## config.mk

```make
export PLATFORM = asap7
export DESIGN_NAME = pan_sequencer_flat
export DESIGN_NICKNAME = d
export VERILOG_FILES = /design/src/rtl/pan_sequencer_if.sv /design/src/rtl/pan_sequencer.sv /design/src/flat_wrapper.sv
export SDC_FILE = /design/constraint.sdc
export NUM_CORES = 1
export LEC_CHECK = 0
export BUFFER_PORTS_ARGS = -buffer_cell BUFx2_ASAP7_75t_R
export CAP_MARGIN = 0
export CORE_ASPECT_RATIO = 0.9
export CORE_MARGIN = 2
export CORE_UTILIZATION = 45
export CORNER = TC
export DETAILED_ROUTE_END_ITERATION = 8
export HOLD_SLACK_MARGIN = 6.0
export PLACE_DENSITY = 0.77
export SETUP_SLACK_MARGIN = 50.0
export SYNTH_ARGS = -nofsm -noshare
export SYNTH_HDL_FRONTEND = slang
export SYNTH_SLANG_ARGS = --single-unit
export TNS_END_PERCENT = 30
```

## constraint.sdc

```tcl
# times in ps, capacitances in fF
create_clock -name clk -period 364 [get_ports clk]
set_input_delay 72.8 -clock clk [delete_from_list [all_inputs] [get_ports clk]]
set_output_delay 72.8 -clock clk [all_outputs]
set_load 0.5 [all_outputs]
```

## src/rtl/pan_sequencer_if.sv

```systemverilog
// pan_sequencer_if: host request/response channel (request PAN in, result record out)
interface pan_sequencer_if;
  logic        req_valid;
  logic        req_ready;
  logic [4:0]  req_len;
  logic [75:0] req_bcd;
  logic        res_valid;
  logic        res_ready;
  logic [1:0]  res_status;
  logic        res_luhn_ok;
  logic [2:0]  res_brand;
  logic [4:0]  res_issuer;
  logic [1:0]  res_type;
  logic        res_hit;
  modport master (
    output req_valid, req_len, req_bcd, res_ready,
    input  req_ready, res_valid, res_status, res_luhn_ok, res_brand, res_issuer, res_type, res_hit
  );
  modport slave (
    input  req_valid, req_len, req_bcd, res_ready,
    output req_ready, res_valid, res_status, res_luhn_ok, res_brand, res_issuer, res_type, res_hit
  );
endinterface

```

## src/rtl/pan_sequencer.sv

```systemverilog
// pan_sequencer: paces a buffered PAN into pan_stream, collects Luhn/IIN results, returns one status record
module pan_sequencer #(
  parameter int DIGIT_GAP = 1,
  parameter int TIMEOUT   = 64,
  parameter int MIN_LEN   = 12,
  parameter int MAX_LEN   = 19
) (
  input  logic                  clk,
  input  logic                  rst,
  pan_sequencer_if.slave        host,
  output logic                  ps_start,
  output logic                  ps_digit_valid,
  output logic [3:0]            ps_digit_in,
  output logic                  ps_pan_end,
  output logic                  ps_abort,
  input  logic                  ps_card_done,
  input  logic                  ps_error_flag,
  input  logic                  luhn_valid,
  input  logic                  meta_valid,
  input  logic [2:0]            brand_id,
  input  logic [4:0]            issuer_id,
  input  logic [1:0]            type_id,
  input  logic                  meta_hit
);
  localparam int GW = DIGIT_GAP > 0 ? $clog2(DIGIT_GAP + 1) : 1;
  localparam int TW = $clog2(TIMEOUT + 1);
  localparam logic [1:0] ST_OK = 2'd0, ST_LEN = 2'd1, ST_STREAM = 2'd2, ST_TIMEOUT = 2'd3;
  typedef enum logic [2:0] {IDLE, START, SEND, GAP, END, WAIT, ABORT, RESP} state_t;
  state_t         state, state_n;
  logic [4:0]     len, k;
  logic [75:0]    bcd;
  logic [GW-1:0]  gcnt;
  logic [TW-1:0]  tcnt;
  logic           done_seen, meta_seen, luhn_r, hit_r;
  logic [1:0]     status, type_r;
  logic [2:0]     brand_r;
  logic [4:0]     issuer_r;
  logic           len_ok, last, gap_done, tmo, err, both;
  assign len_ok   = host.req_len >= 5'(MIN_LEN) && host.req_len <= 5'(MAX_LEN);
  assign last     = k == len - 5'd1;
  assign gap_done = gcnt == GW'(DIGIT_GAP - 1);
  assign tmo      = tcnt == TW'(TIMEOUT - 1);
  assign err      = ps_error_flag && state inside {SEND, GAP, END, WAIT};
  assign both     = (done_seen || ps_card_done) && (meta_seen || meta_valid);
  assign host.req_ready   = state == IDLE;
  assign host.res_valid   = state == RESP;
  assign host.res_status  = status;
  assign host.res_luhn_ok = luhn_r;
  assign host.res_brand   = brand_r;
  assign host.res_issuer  = issuer_r;
  assign host.res_type    = type_r;
  assign host.res_hit     = hit_r;
  assign ps_start       = state == START;
  assign ps_digit_valid = state == SEND;
  assign ps_digit_in    = ps_digit_valid ? bcd[{k, 2'b00} +: 4] : 4'd0;
  assign ps_pan_end     = state == END;
  assign ps_abort       = state == ABORT;
  always_comb begin
    state_n = state;
    case (state)
      IDLE:    state_n = host.req_valid ? (len_ok ? START : RESP) : IDLE;
      START:   state_n = SEND;
      SEND:    state_n = err ? ABORT : DIGIT_GAP > 0 ? GAP : last ? END : SEND;
      GAP:     state_n = err ? ABORT : !gap_done ? GAP : last ? END : SEND;
      END:     state_n = err ? ABORT : WAIT;
      WAIT:    state_n = err ? ABORT : both ? RESP : tmo ? ABORT : WAIT;
      ABORT:   state_n = RESP;
      RESP:    state_n = host.res_ready ? IDLE : RESP;
      default: state_n = IDLE;
    endcase
  end
  always_ff @(posedge clk) begin
    if (rst) begin
      state     <= IDLE;
      len       <= '0;
      bcd       <= '0;
      k         <= '0;
      gcnt      <= '0;
      tcnt      <= '0;
      done_seen <= 1'b0;
      meta_seen <= 1'b0;
      luhn_r    <= 1'b0;
      brand_r   <= '0;
      issuer_r  <= '0;
      type_r    <= '0;
      hit_r     <= 1'b0;
      status    <= ST_OK;
    end else begin
      state <= state_n;
      case (state)
        IDLE: if (host.req_valid) begin
          len       <= host.req_len;
          bcd       <= host.req_bcd;
          k         <= '0;
          done_seen <= 1'b0;
          meta_seen <= 1'b0;
          luhn_r    <= 1'b0;
          brand_r   <= '0;
          issuer_r  <= '0;
          type_r    <= '0;
          hit_r     <= 1'b0;
          status    <= len_ok ? ST_OK : ST_LEN;
        end
        SEND: begin
          gcnt <= '0;
          k    <= DIGIT_GAP == 0 ? k + 5'd1 : k;
        end
        GAP: begin
          gcnt <= gcnt + 1'b1;
          k    <= gap_done ? k + 5'd1 : k;
        end
        END: tcnt <= '0;
        WAIT: begin
          tcnt <= tcnt + 1'b1;
          if (ps_card_done) begin
            done_seen <= 1'b1;
            luhn_r    <= luhn_valid;
          end
          if (meta_valid) begin
            meta_seen <= 1'b1;
            brand_r   <= brand_id;
            issuer_r  <= issuer_id;
            type_r    <= type_id;
            hit_r     <= meta_hit;
          end
        end
        ABORT: begin
          luhn_r   <= 1'b0;
          brand_r  <= '0;
          issuer_r <= '0;
          type_r   <= '0;
          hit_r    <= 1'b0;
        end
        default: ;
      endcase
      if (state_n == ABORT && state != ABORT) status <= err ? ST_STREAM : ST_TIMEOUT;
    end
  end
endmodule
```

## src/flat_wrapper.sv

```systemverilog
// flat-port wrapper written by rule: the top's interface ports become plain ports
module pan_sequencer_flat 
#(
  parameter int DIGIT_GAP = 1,
  parameter int TIMEOUT   = 64,
  parameter int MIN_LEN   = 12,
  parameter int MAX_LEN   = 19
)
  (clk, rst, ps_start, ps_digit_valid, ps_digit_in, ps_pan_end, ps_abort, ps_card_done, ps_error_flag, luhn_valid, meta_valid, brand_id, issuer_id, type_id, meta_hit, host_req_valid, host_req_len, host_req_bcd, host_res_ready, host_req_ready, host_res_valid, host_res_status, host_res_luhn_ok, host_res_brand, host_res_issuer, host_res_type, host_res_hit);
  pan_sequencer_if host_i ();
  input  logic clk;
  input  logic rst;
  output logic ps_start;
  output logic ps_digit_valid;
  output logic [3:0] ps_digit_in;
  output logic ps_pan_end;
  output logic ps_abort;
  input  logic ps_card_done;
  input  logic ps_error_flag;
  input  logic luhn_valid;
  input  logic meta_valid;
  input  logic [2:0] brand_id;
  input  logic [4:0] issuer_id;
  input  logic [1:0] type_id;
  input  logic meta_hit;
  input wire logic [$bits(host_i.req_valid)-1:0] host_req_valid;
  input wire logic [$bits(host_i.req_len)-1:0] host_req_len;
  input wire logic [$bits(host_i.req_bcd)-1:0] host_req_bcd;
  input wire logic [$bits(host_i.res_ready)-1:0] host_res_ready;
  output wire logic [$bits(host_i.req_ready)-1:0] host_req_ready;
  output wire logic [$bits(host_i.res_valid)-1:0] host_res_valid;
  output wire logic [$bits(host_i.res_status)-1:0] host_res_status;
  output wire logic [$bits(host_i.res_luhn_ok)-1:0] host_res_luhn_ok;
  output wire logic [$bits(host_i.res_brand)-1:0] host_res_brand;
  output wire logic [$bits(host_i.res_issuer)-1:0] host_res_issuer;
  output wire logic [$bits(host_i.res_type)-1:0] host_res_type;
  output wire logic [$bits(host_i.res_hit)-1:0] host_res_hit;
  assign host_i.req_valid = host_req_valid;
  assign host_i.req_len = host_req_len;
  assign host_i.req_bcd = host_req_bcd;
  assign host_i.res_ready = host_res_ready;
  assign host_req_ready = host_i.req_ready;
  assign host_res_valid = host_i.res_valid;
  assign host_res_status = host_i.res_status;
  assign host_res_luhn_ok = host_i.res_luhn_ok;
  assign host_res_brand = host_i.res_brand;
  assign host_res_issuer = host_i.res_issuer;
  assign host_res_type = host_i.res_type;
  assign host_res_hit = host_i.res_hit;
  pan_sequencer #(.DIGIT_GAP(DIGIT_GAP), .TIMEOUT(TIMEOUT), .MIN_LEN(MIN_LEN), .MAX_LEN(MAX_LEN)) u_core (.clk(clk), .rst(rst), .host(host_i), .ps_start(ps_start), .ps_digit_valid(ps_digit_valid), .ps_digit_in(ps_digit_in), .ps_pan_end(ps_pan_end), .ps_abort(ps_abort), .ps_card_done(ps_card_done), .ps_error_flag(ps_error_flag), .luhn_valid(luhn_valid), .meta_valid(meta_valid), .brand_id(brand_id), .issuer_id(issuer_id), .type_id(type_id), .meta_hit(meta_hit));
endmodule
```

### Word-level counts from Yosys, hierarchy flattened

Index checks and enable logic that the tools add are counted.

| storage, ports and cells | value |
|---|---|
| word-level logic and storage cells | 98 |
| output and inout bits | 24 |
| input port bits | 100 |
| register bits | 113 |

| operators by class | value |
|---|---|
| $add $sub $neg | 4 |
| multiplexer cells | 40 |
| shift operators | 1 |
| equality and inequality tests | 15 |
| order comparisons | 2 |
| reductions and logical operators | 22 |

Operators by type and width:

| operator | count |
|---|---|
| $shiftx A76 B8 Y4 | 1 |
| $mux W3 | 11 |
| $pmux W3 S8 | 1 |
| $eq A3 B3 Y1 const B | 5 |
| $mux W5 | 3 |
| $pmux W5 S3 | 1 |
| $reduce_and A3 Y1 | 5 |
| $mux W2 | 7 |
| $pmux W7 S2 | 1 |
| $reduce_bool A2 Y1 | 6 |
| $pmux W5 S2 | 1 |
| $pmux W3 S3 | 1 |
| $ne A2 B2 Y1 const B | 4 |
| $add A7 B1 Y7 const B | 1 |
| $eq A7 B6 Y1 const B | 1 |
| $mux W1 | 7 |
| $eq A3 B2 Y1 const B | 2 |
| $pmux W1 S2 | 3 |
| $pmux W1 S3 | 2 |
| $pmux W2 S3 | 1 |
| $add A5 B1 Y5 const B | 1 |
| $eq A5 B5 Y1 | 1 |
| $ge A5 B4 Y1 const B | 1 |
| $le A5 B5 Y1 const B | 1 |
| other kinds (11) | 16 |

### Logic depth before layout (Yosys ltp)

Gate-level depths: netlist of the first run.

| logic depth | value |
|---|---|
| word-level depth | 10 |
| depth in mapped cells | 8 |
| mapped depth without buffers | 6 |

### Least setup slack after synthesis of the first run

No wires, ideal clock.

| path | value |
|---|---|
| kind | reg2out |
| from | reg u_core.k[0] |
| to | out ps_digit_in[0] |
| cell stages (with the launch flop) | 8 |
| arrival time | 247.6 ps |
| data required time | 291.2 ps |
| path buffers | 2 |
| slack | 43.6 ps |
| cell sequence | DFFHQNx1 > BUFx6f > BUFx3 > OA211x2 > OR3x1 > AO21x1 > AO32x1 > AND2x2 |

| on the way | value |
|---|---|
| cells in the longest elaborated chain, start to end | 2 |

Ends and longest elaborated chain:

| item | line | RTL |
|---|---|---|
| start: declaration | pan_sequencer.sv:30 | `logic [4:0] len, k;` |
| start signal: assignment | pan_sequencer.sv:106 | `k <= DIGIT_GAP == 0 ? k + 5'd1 : k;` |
| start signal: assignment | pan_sequencer.sv:110 | `k <= gap_done ? k + 5'd1 : k;` |
| $shiftx A76 B8 Y4 | pan_sequencer.sv:55 | `assign ps_digit_in = ps_digit_valid ? bcd[{k, 2'b00} +: 4] : 4'd0;` |
| $mux W4 | pan_sequencer.sv:55 |  |
| end: declaration | flat_wrapper.sv:15 | `output logic [3:0] ps_digit_in;` |

Every way passes these cells.

### Final worst setup path of the first run

| path | value |
|---|---|
| from | reg u_core.k[0] |
| to | out ps_digit_in[1] |

Same word-level chain as after synthesis.

==> results of run 1 <==
## final cells by class
type / instances / area share [%]
flip-flops and latches: 113 / 32.8
well taps: 94 / 2.72
repair buffers: 140 / 11.3
inverters: 85 / 3.84
multi-input cells: 423 / 43.6
clock inverters: 4 / 0.348
clock buffers: 27 / 5.36
## worst max-delay path: cells and delay by family (launching register included)
kind | cells | cell delay (ps)
flops | 1 | 75
simple gates | 3 | 61
buf+inv | 2 | 51
compound gates | 3 | 88
## final timing paths
| path | to | startpoint |
|---|---|---|
| setup reg to reg | u_core.bcd[46] | u_core.state[2] |
| setup / recovery | ps_digit_in[1] | u_core.k[0] |
| hold / removal | u_core.host.res_luhn_ok | luhn_valid |
| hold reg to reg | u_core.done_seen | u_core.done_seen |
## power breakdown
group	internal [uW]	switching (uW)	total, uW
combinational	356	283	639
sequential	540	76.1	617
clock	310	160	470
total	1210	519	1730
## synthesized netlist by cell type, drive strengths merged
master	number
AND2	30
DFFHQN	113
AO21	27
NOR2	7
BUF	54
AOI21	10
NAND3	1
AO32	6
AO221	2
INV	85
AO22	1
OR3	23
OA211	122
OAI22	11
NOR3	3
AND3	16
OR4	5
AOI211	2
OAI21	5
OR5	1
NAND2	86
AND4	2
OA21	9
OR2	43
XNOR2	6
XOR2	4
AOI22	1
## timing repair
| action | 4_1_cts | 5_1_grt |
|---|---|---|
| resized for setup | 16 | 6 |
| pin swaps | 3 | 3 |
| endpoints found under the setup margin | 11 | 14 |
| gates cloned | 0 | 2 |
| setup buffers | 0 | 1 |
## logic make-up after synthesis
family	Yosys count	synth area share [%]
compound gates	196	26.4
simple gates	217	23.0
xor+xnor	10	1.90
buf+inv	139	9.95
flops	113	38.7
## sequential cells by signal (all words and copies together), names as in the netlist, 3 cells and up
register / cells
u_core.host.res_issuer: 5
u_core.bcd: 76
u_core.state: 3
u_core.tcnt: 7
u_core.k: 5
u_core.len: 5
u_core.host.res_brand: 3
## layer usage
metal | share of wire, % | up-vias | global-route usage, %
M7 | 0 | - | 0
M6 | 0 | 0 | 0
M5 | 6.9 | 0 | 3.57
M4 | 9.5 | 100 | 2.82
M3 | 43 | 386 | 12.9
M2 | 40 | 3353 | 16.9
M1 | - | 2513 | -
## stage by stage
stage	area [um2]	power [uW]	hold slack [ps]
final	101	1730	21.2
after global routing	101	1780	17.0
after CTS	100	1720	19.3
after detailed placement	93.8	1240	58.4
after global placement	93.8	1240	57.8
after floorplan	85.3	1180	55.3
==> impl_metrics.ini, run 1 <==
[layout]
final_common_cell = OA211x2
utilization_pct = 55.0
final_cells = 886
areaGrowthSynthToFinish_pct = 18.2
fillers = 957
multi_input_area_um2 = 43.9
regArea_um2 = 33.0
final_cell_mix = 122 x OA211x2, 121 x BUFx2, 108 x DFFHQNx1, 84 x NAND2x1, 80 x INVx1
layout.nets = 880
drive_above_1_share_pct = 50.4
num_antenna_cells = 0

[yosys]
synth_area_leaders = DFFHQNx1 39%, OA211x2 17%, NAND2x1 8.6%, OR2x2 4.4%, INVx1 4.2%
syn_area_per_cell_um2 = 0.126
synth_fp_nets = 775
ys_seq_area_share_pct = 38.7
ys_ff_latch = 113
syn_area_um2 = 85.1
ys_types = 36
synth_top_area_share_pct = 38.7
syn_inst = 675
synth_top_area_cell = DFFHQNx1
ys_warn_count = 1

[routing]
drt_iter0_markers = 174
post_drt_wl_per_cell_um = 2.19
detail_route.vias_per_cell = 7.17
route.detailed.drc = 0
first_pass_iters = 4
m4_length_um = 183
wl_m2_um = 784
vias = 6352
wl_mm = 1.94
ant_nets = 0
m3WireLength_um = 835

[setup_path]
critPathKind = reg -> out
cp-end-kind = output port
r2r_slack_ps = 61
critPathRequiredTime_ps = 291
crit_chain = BUFx16f -> NAND2x1 -> OA211x2 -> OR3x1 -> AO21x1 -> AO32x1 -> AND2x2 -> BUFx2
crit_path_max_fanout = 11
slowest_delay_ps = 75
slowest_stage = DFFHQNx2
startpoint_type = register
r2r_cells = 4
crit_arrival_ps = 362

[global_route]
grt-ovfl-total = 0
grt.total_usage_pct = 7.35
grt_pass1_vias = 5794
grt_max_degree = 75
grt_pass1_wl_mm = 2.98

[power]
p_leak_uw = 0.0961
ir_worst_vdd_mv = 5.30
p_per_area_nw_per_um2 = 17100

[cts]
hold_buffers = 0
clk_latency_ps = 84
numClockSinks = 113
cts_buffer_depth = 2
htreeDepth = 4
cts_tree = built
cts_root_buf = BUFx4
clk_pin_slew_ps = 14
cts_made_buffers = 17

[min_path]
hold_path.class = in -> reg
holdPathStages = 2

[die]
initial_core_util_pct = 46.5
rows = 47
die_y_um = 17.0
core_um2 = 183
dieArea_um2 = 315
dieWidth_um = 18.5
ios = 124

[timing]
maxSlewHeadroom_pct = 52.0
fmax_mhz = 2300
min_period_over_period_pct = 120
timing.final.ws_setup_ps = -71.1
tightest_slew_ps = 153
post-route-min-period_ps = 435
final-hold-violation-count = 0
skew_ps = 5.60
setup_viol = 4
setup_tns_ps = -275
rsz0062_at_grt = true
maxSlewViolCount = 0

[run_status]
violations = setup timing
outcome = finished, violations left

[place]
dp_hpwl_mm = 1.40
place_ws_ps = 16.1
portBuffers = 123
gp_congestion = 0.544
dpl.cell_count = 852

[job]
maxCapViolCount = 0
Note: power is estimated with default switching activity, not from simulation.
==> inputs of run 2 (changes only) <==
--- a/config.mk
+++ b/config.mk
@@ -12,10 +12,10 @@
 export CORE_UTILIZATION = 45
 export CORNER = TC
 export DETAILED_ROUTE_END_ITERATION = 8
+export GPL_TIMING_DRIVEN = 1
 export HOLD_SLACK_MARGIN = 6.0
 export PLACE_DENSITY = 0.77
 export SETUP_SLACK_MARGIN = 50.0
 export SYNTH_ARGS = -nofsm -noshare
 export SYNTH_HDL_FRONTEND = slang
 export SYNTH_SLANG_ARGS = --single-unit
-export TNS_END_PERCENT = 30
==> run 2 against run 1 <==
Effect of this change:
- the flow still finishes with violations (setup timing)
- die area unchanged
- critical path type unchanged
- clock skew rose by 0.70 ps
- largest power group unchanged
- largest cell class unchanged
- critical path depth unchanged
- highest routed layer unchanged
==> impl_metrics.ini, run 2 (same netlist as run 1, synthesis figures left out) <==
[run_status]
outcome = finished, violations left
violations = setup timing

[setup_path]
r2r_start = u_core.state[1]
critPathRequiredTime_ps = 291
crit_path_max_fanout = 11
worstReg2RegEnd = u_core.host.res_status[1]
r2r_cells = 8
startpoint_type = register
r2r_slack_ps = 57
critPathKind = reg -> out
crit_arrival_ps = 361
cp-startpoint = u_core.k[0]
cp-end-kind = output port

[cts]
clk_latency_ps = 84
cts_buffer_depth = 2
htreeDepth = 4
numClockSinks = 113
clk_pin_slew_ps = 14
cts_tree = built
hold_buffers = 0
cts_made_buffers = 17
cts_root_buf = BUFx4

[global_route]
top_usage_layer = M2
grt_pass1_vias = 5861
grt_use_m3_pct = 13.1
grt_pass1_wl_mm = 3.01
gr-usage-m2_pct = 17.0
grt_max_degree = 75
grt.total_usage_pct = 7.41
grt.m4_usage_pct = 2.82
grt-ovfl-total = 0

[layout]
final_cell_mix = 125 x BUFx2, 122 x OA211x2, 108 x DFFHQNx1, 84 x NAND2x1, 80 x INVx1
utilization_pct = 55.8
final_common_cell = BUFx2
num_antenna_cells = 0
drive_above_1_share_pct = 51.5
largest_register = u_core.bcd
fillers = 951
largest_register_ffs = 76
layout.nets = 894
top_regs = u_core.bcd x76, u_core.tcnt x7
areaGrowthSynthToFinish_pct = 19.9

[power]
p_leak_uw = 0.0984
ir_worst_vdd_mv = 5.38
p_per_area_nw_per_um2 = 17200

[timing]
tightest_slew_ps = 153
fmax_mhz = 2300
hold_ws_ps = 20.7
maxSlewHeadroom_pct = 52.1
min_period_over_period_pct = 119
skew_ps = 6.29
setup_viol = 4
setup_tns_ps = -272
final-hold-violation-count = 0
timing.final.ws_setup_ps = -69.9
post-route-min-period_ps = 434
rsz0062_at_grt = true
maxSlewViolCount = 0

[routing]
detail_route.vias_per_cell = 7.15
ant_nets = 0
post_drt_wl_per_cell_um = 2.18
drt_iter0_markers = 180
route.detailed.drc = 0
wl_mm = 1.96
vias = 6439
first_pass_iters = 3

[die]
dieWidth_um = 18.5
ios = 124
dieArea_um2 = 315
initial_core_util_pct = 46.5
core_um2 = 183
rows = 47
die_y_um = 17.0

[min_path]
min_from = luhn_valid
holdPathStages = 2
holdPathEnd = u_core.host.res_luhn_ok
hold_path.class = in -> reg

[place]
dp_hpwl_mm = 1.40
gp_congestion = 0.544
portBuffers = 123
place_ws_ps = 16.1

[job]
maxCapViolCount = 0
-- run 2: changes by cell type in the layout (fill, tap and decap cells not counted), sizes merged --
cell,delta
BUF,+14
-- run 2: routing by layer --
layer / part of all wire [%] / routed length [um]
M2: 40 / 784
M3: 44 / 859
M4: 9.4 / 185
M5: 6.7 / 132
M6: 0 / 0
M7: 0 / 0
-- run 2: cell type report --
cell class,count,area [um2],area share [%]
Clock inverter,4,0.350,0.343
Inverter,85,3.92,3.84
Clock buffer,27,5.39,5.28
Timing Repair Buffer,154,12.7,12.4
Multi-Input combinational cell,423,44.0,43.1
Sequential cell,113,33.0,32.3
Tap cell,94,2.74,2.68
-- run 2: critical path: stages (launching register included) --
cell      delay, ps
DFFHQNx2         75
BUFx16f          32
NAND2x1           9
OA211x2          37
OR3x1            32
AO21x1           22
AO32x1           29
AND2x2           19
BUFx2            19
-- run 2: stage by stage --
step	instance area, um2	total power, uW	instances
final	102	1760	900
after global routing	102	1810	900
after CTS	101	1740	893
after detailed placement	93.8	1240	852
after global placement	93.8	1240	852
after floorplan	85.3	1180	675
-- run 2: what timing repair did --
action / 4_1_cts / 5_1_grt
gates cloned: 0 / 2
pin swaps: 0 / 4
setup endpoints to repair: 11 / 10
setup buffers: 10 / 5
gates resized for setup: 8 / 18
-- run 2: report_power, final --
| group | leakage, uW | switching, uW | internal (uW) |
|---|---|---|---|
| sequential | 0.0255 | 61.3 | 540 |
| combinational | 0.0645 | 306 | 382 |
| clock | 0.00844 | 159 | 310 |
-- run 2: how the worst max path moves through the flow --
stage | end | slack (ps) | cells after the start
after floorplan | ps_digit_in[0] | 49 | 7
after global placement | ps_digit_in[0] | 18 | 8
after detailed placement | ps_digit_in[1] | 16 | 8
after CTS | ps_digit_in[0] | -67 | 7
after global routing | ps_digit_in[1] | -80 | 8
final | ps_digit_in[1] | -70 | 8
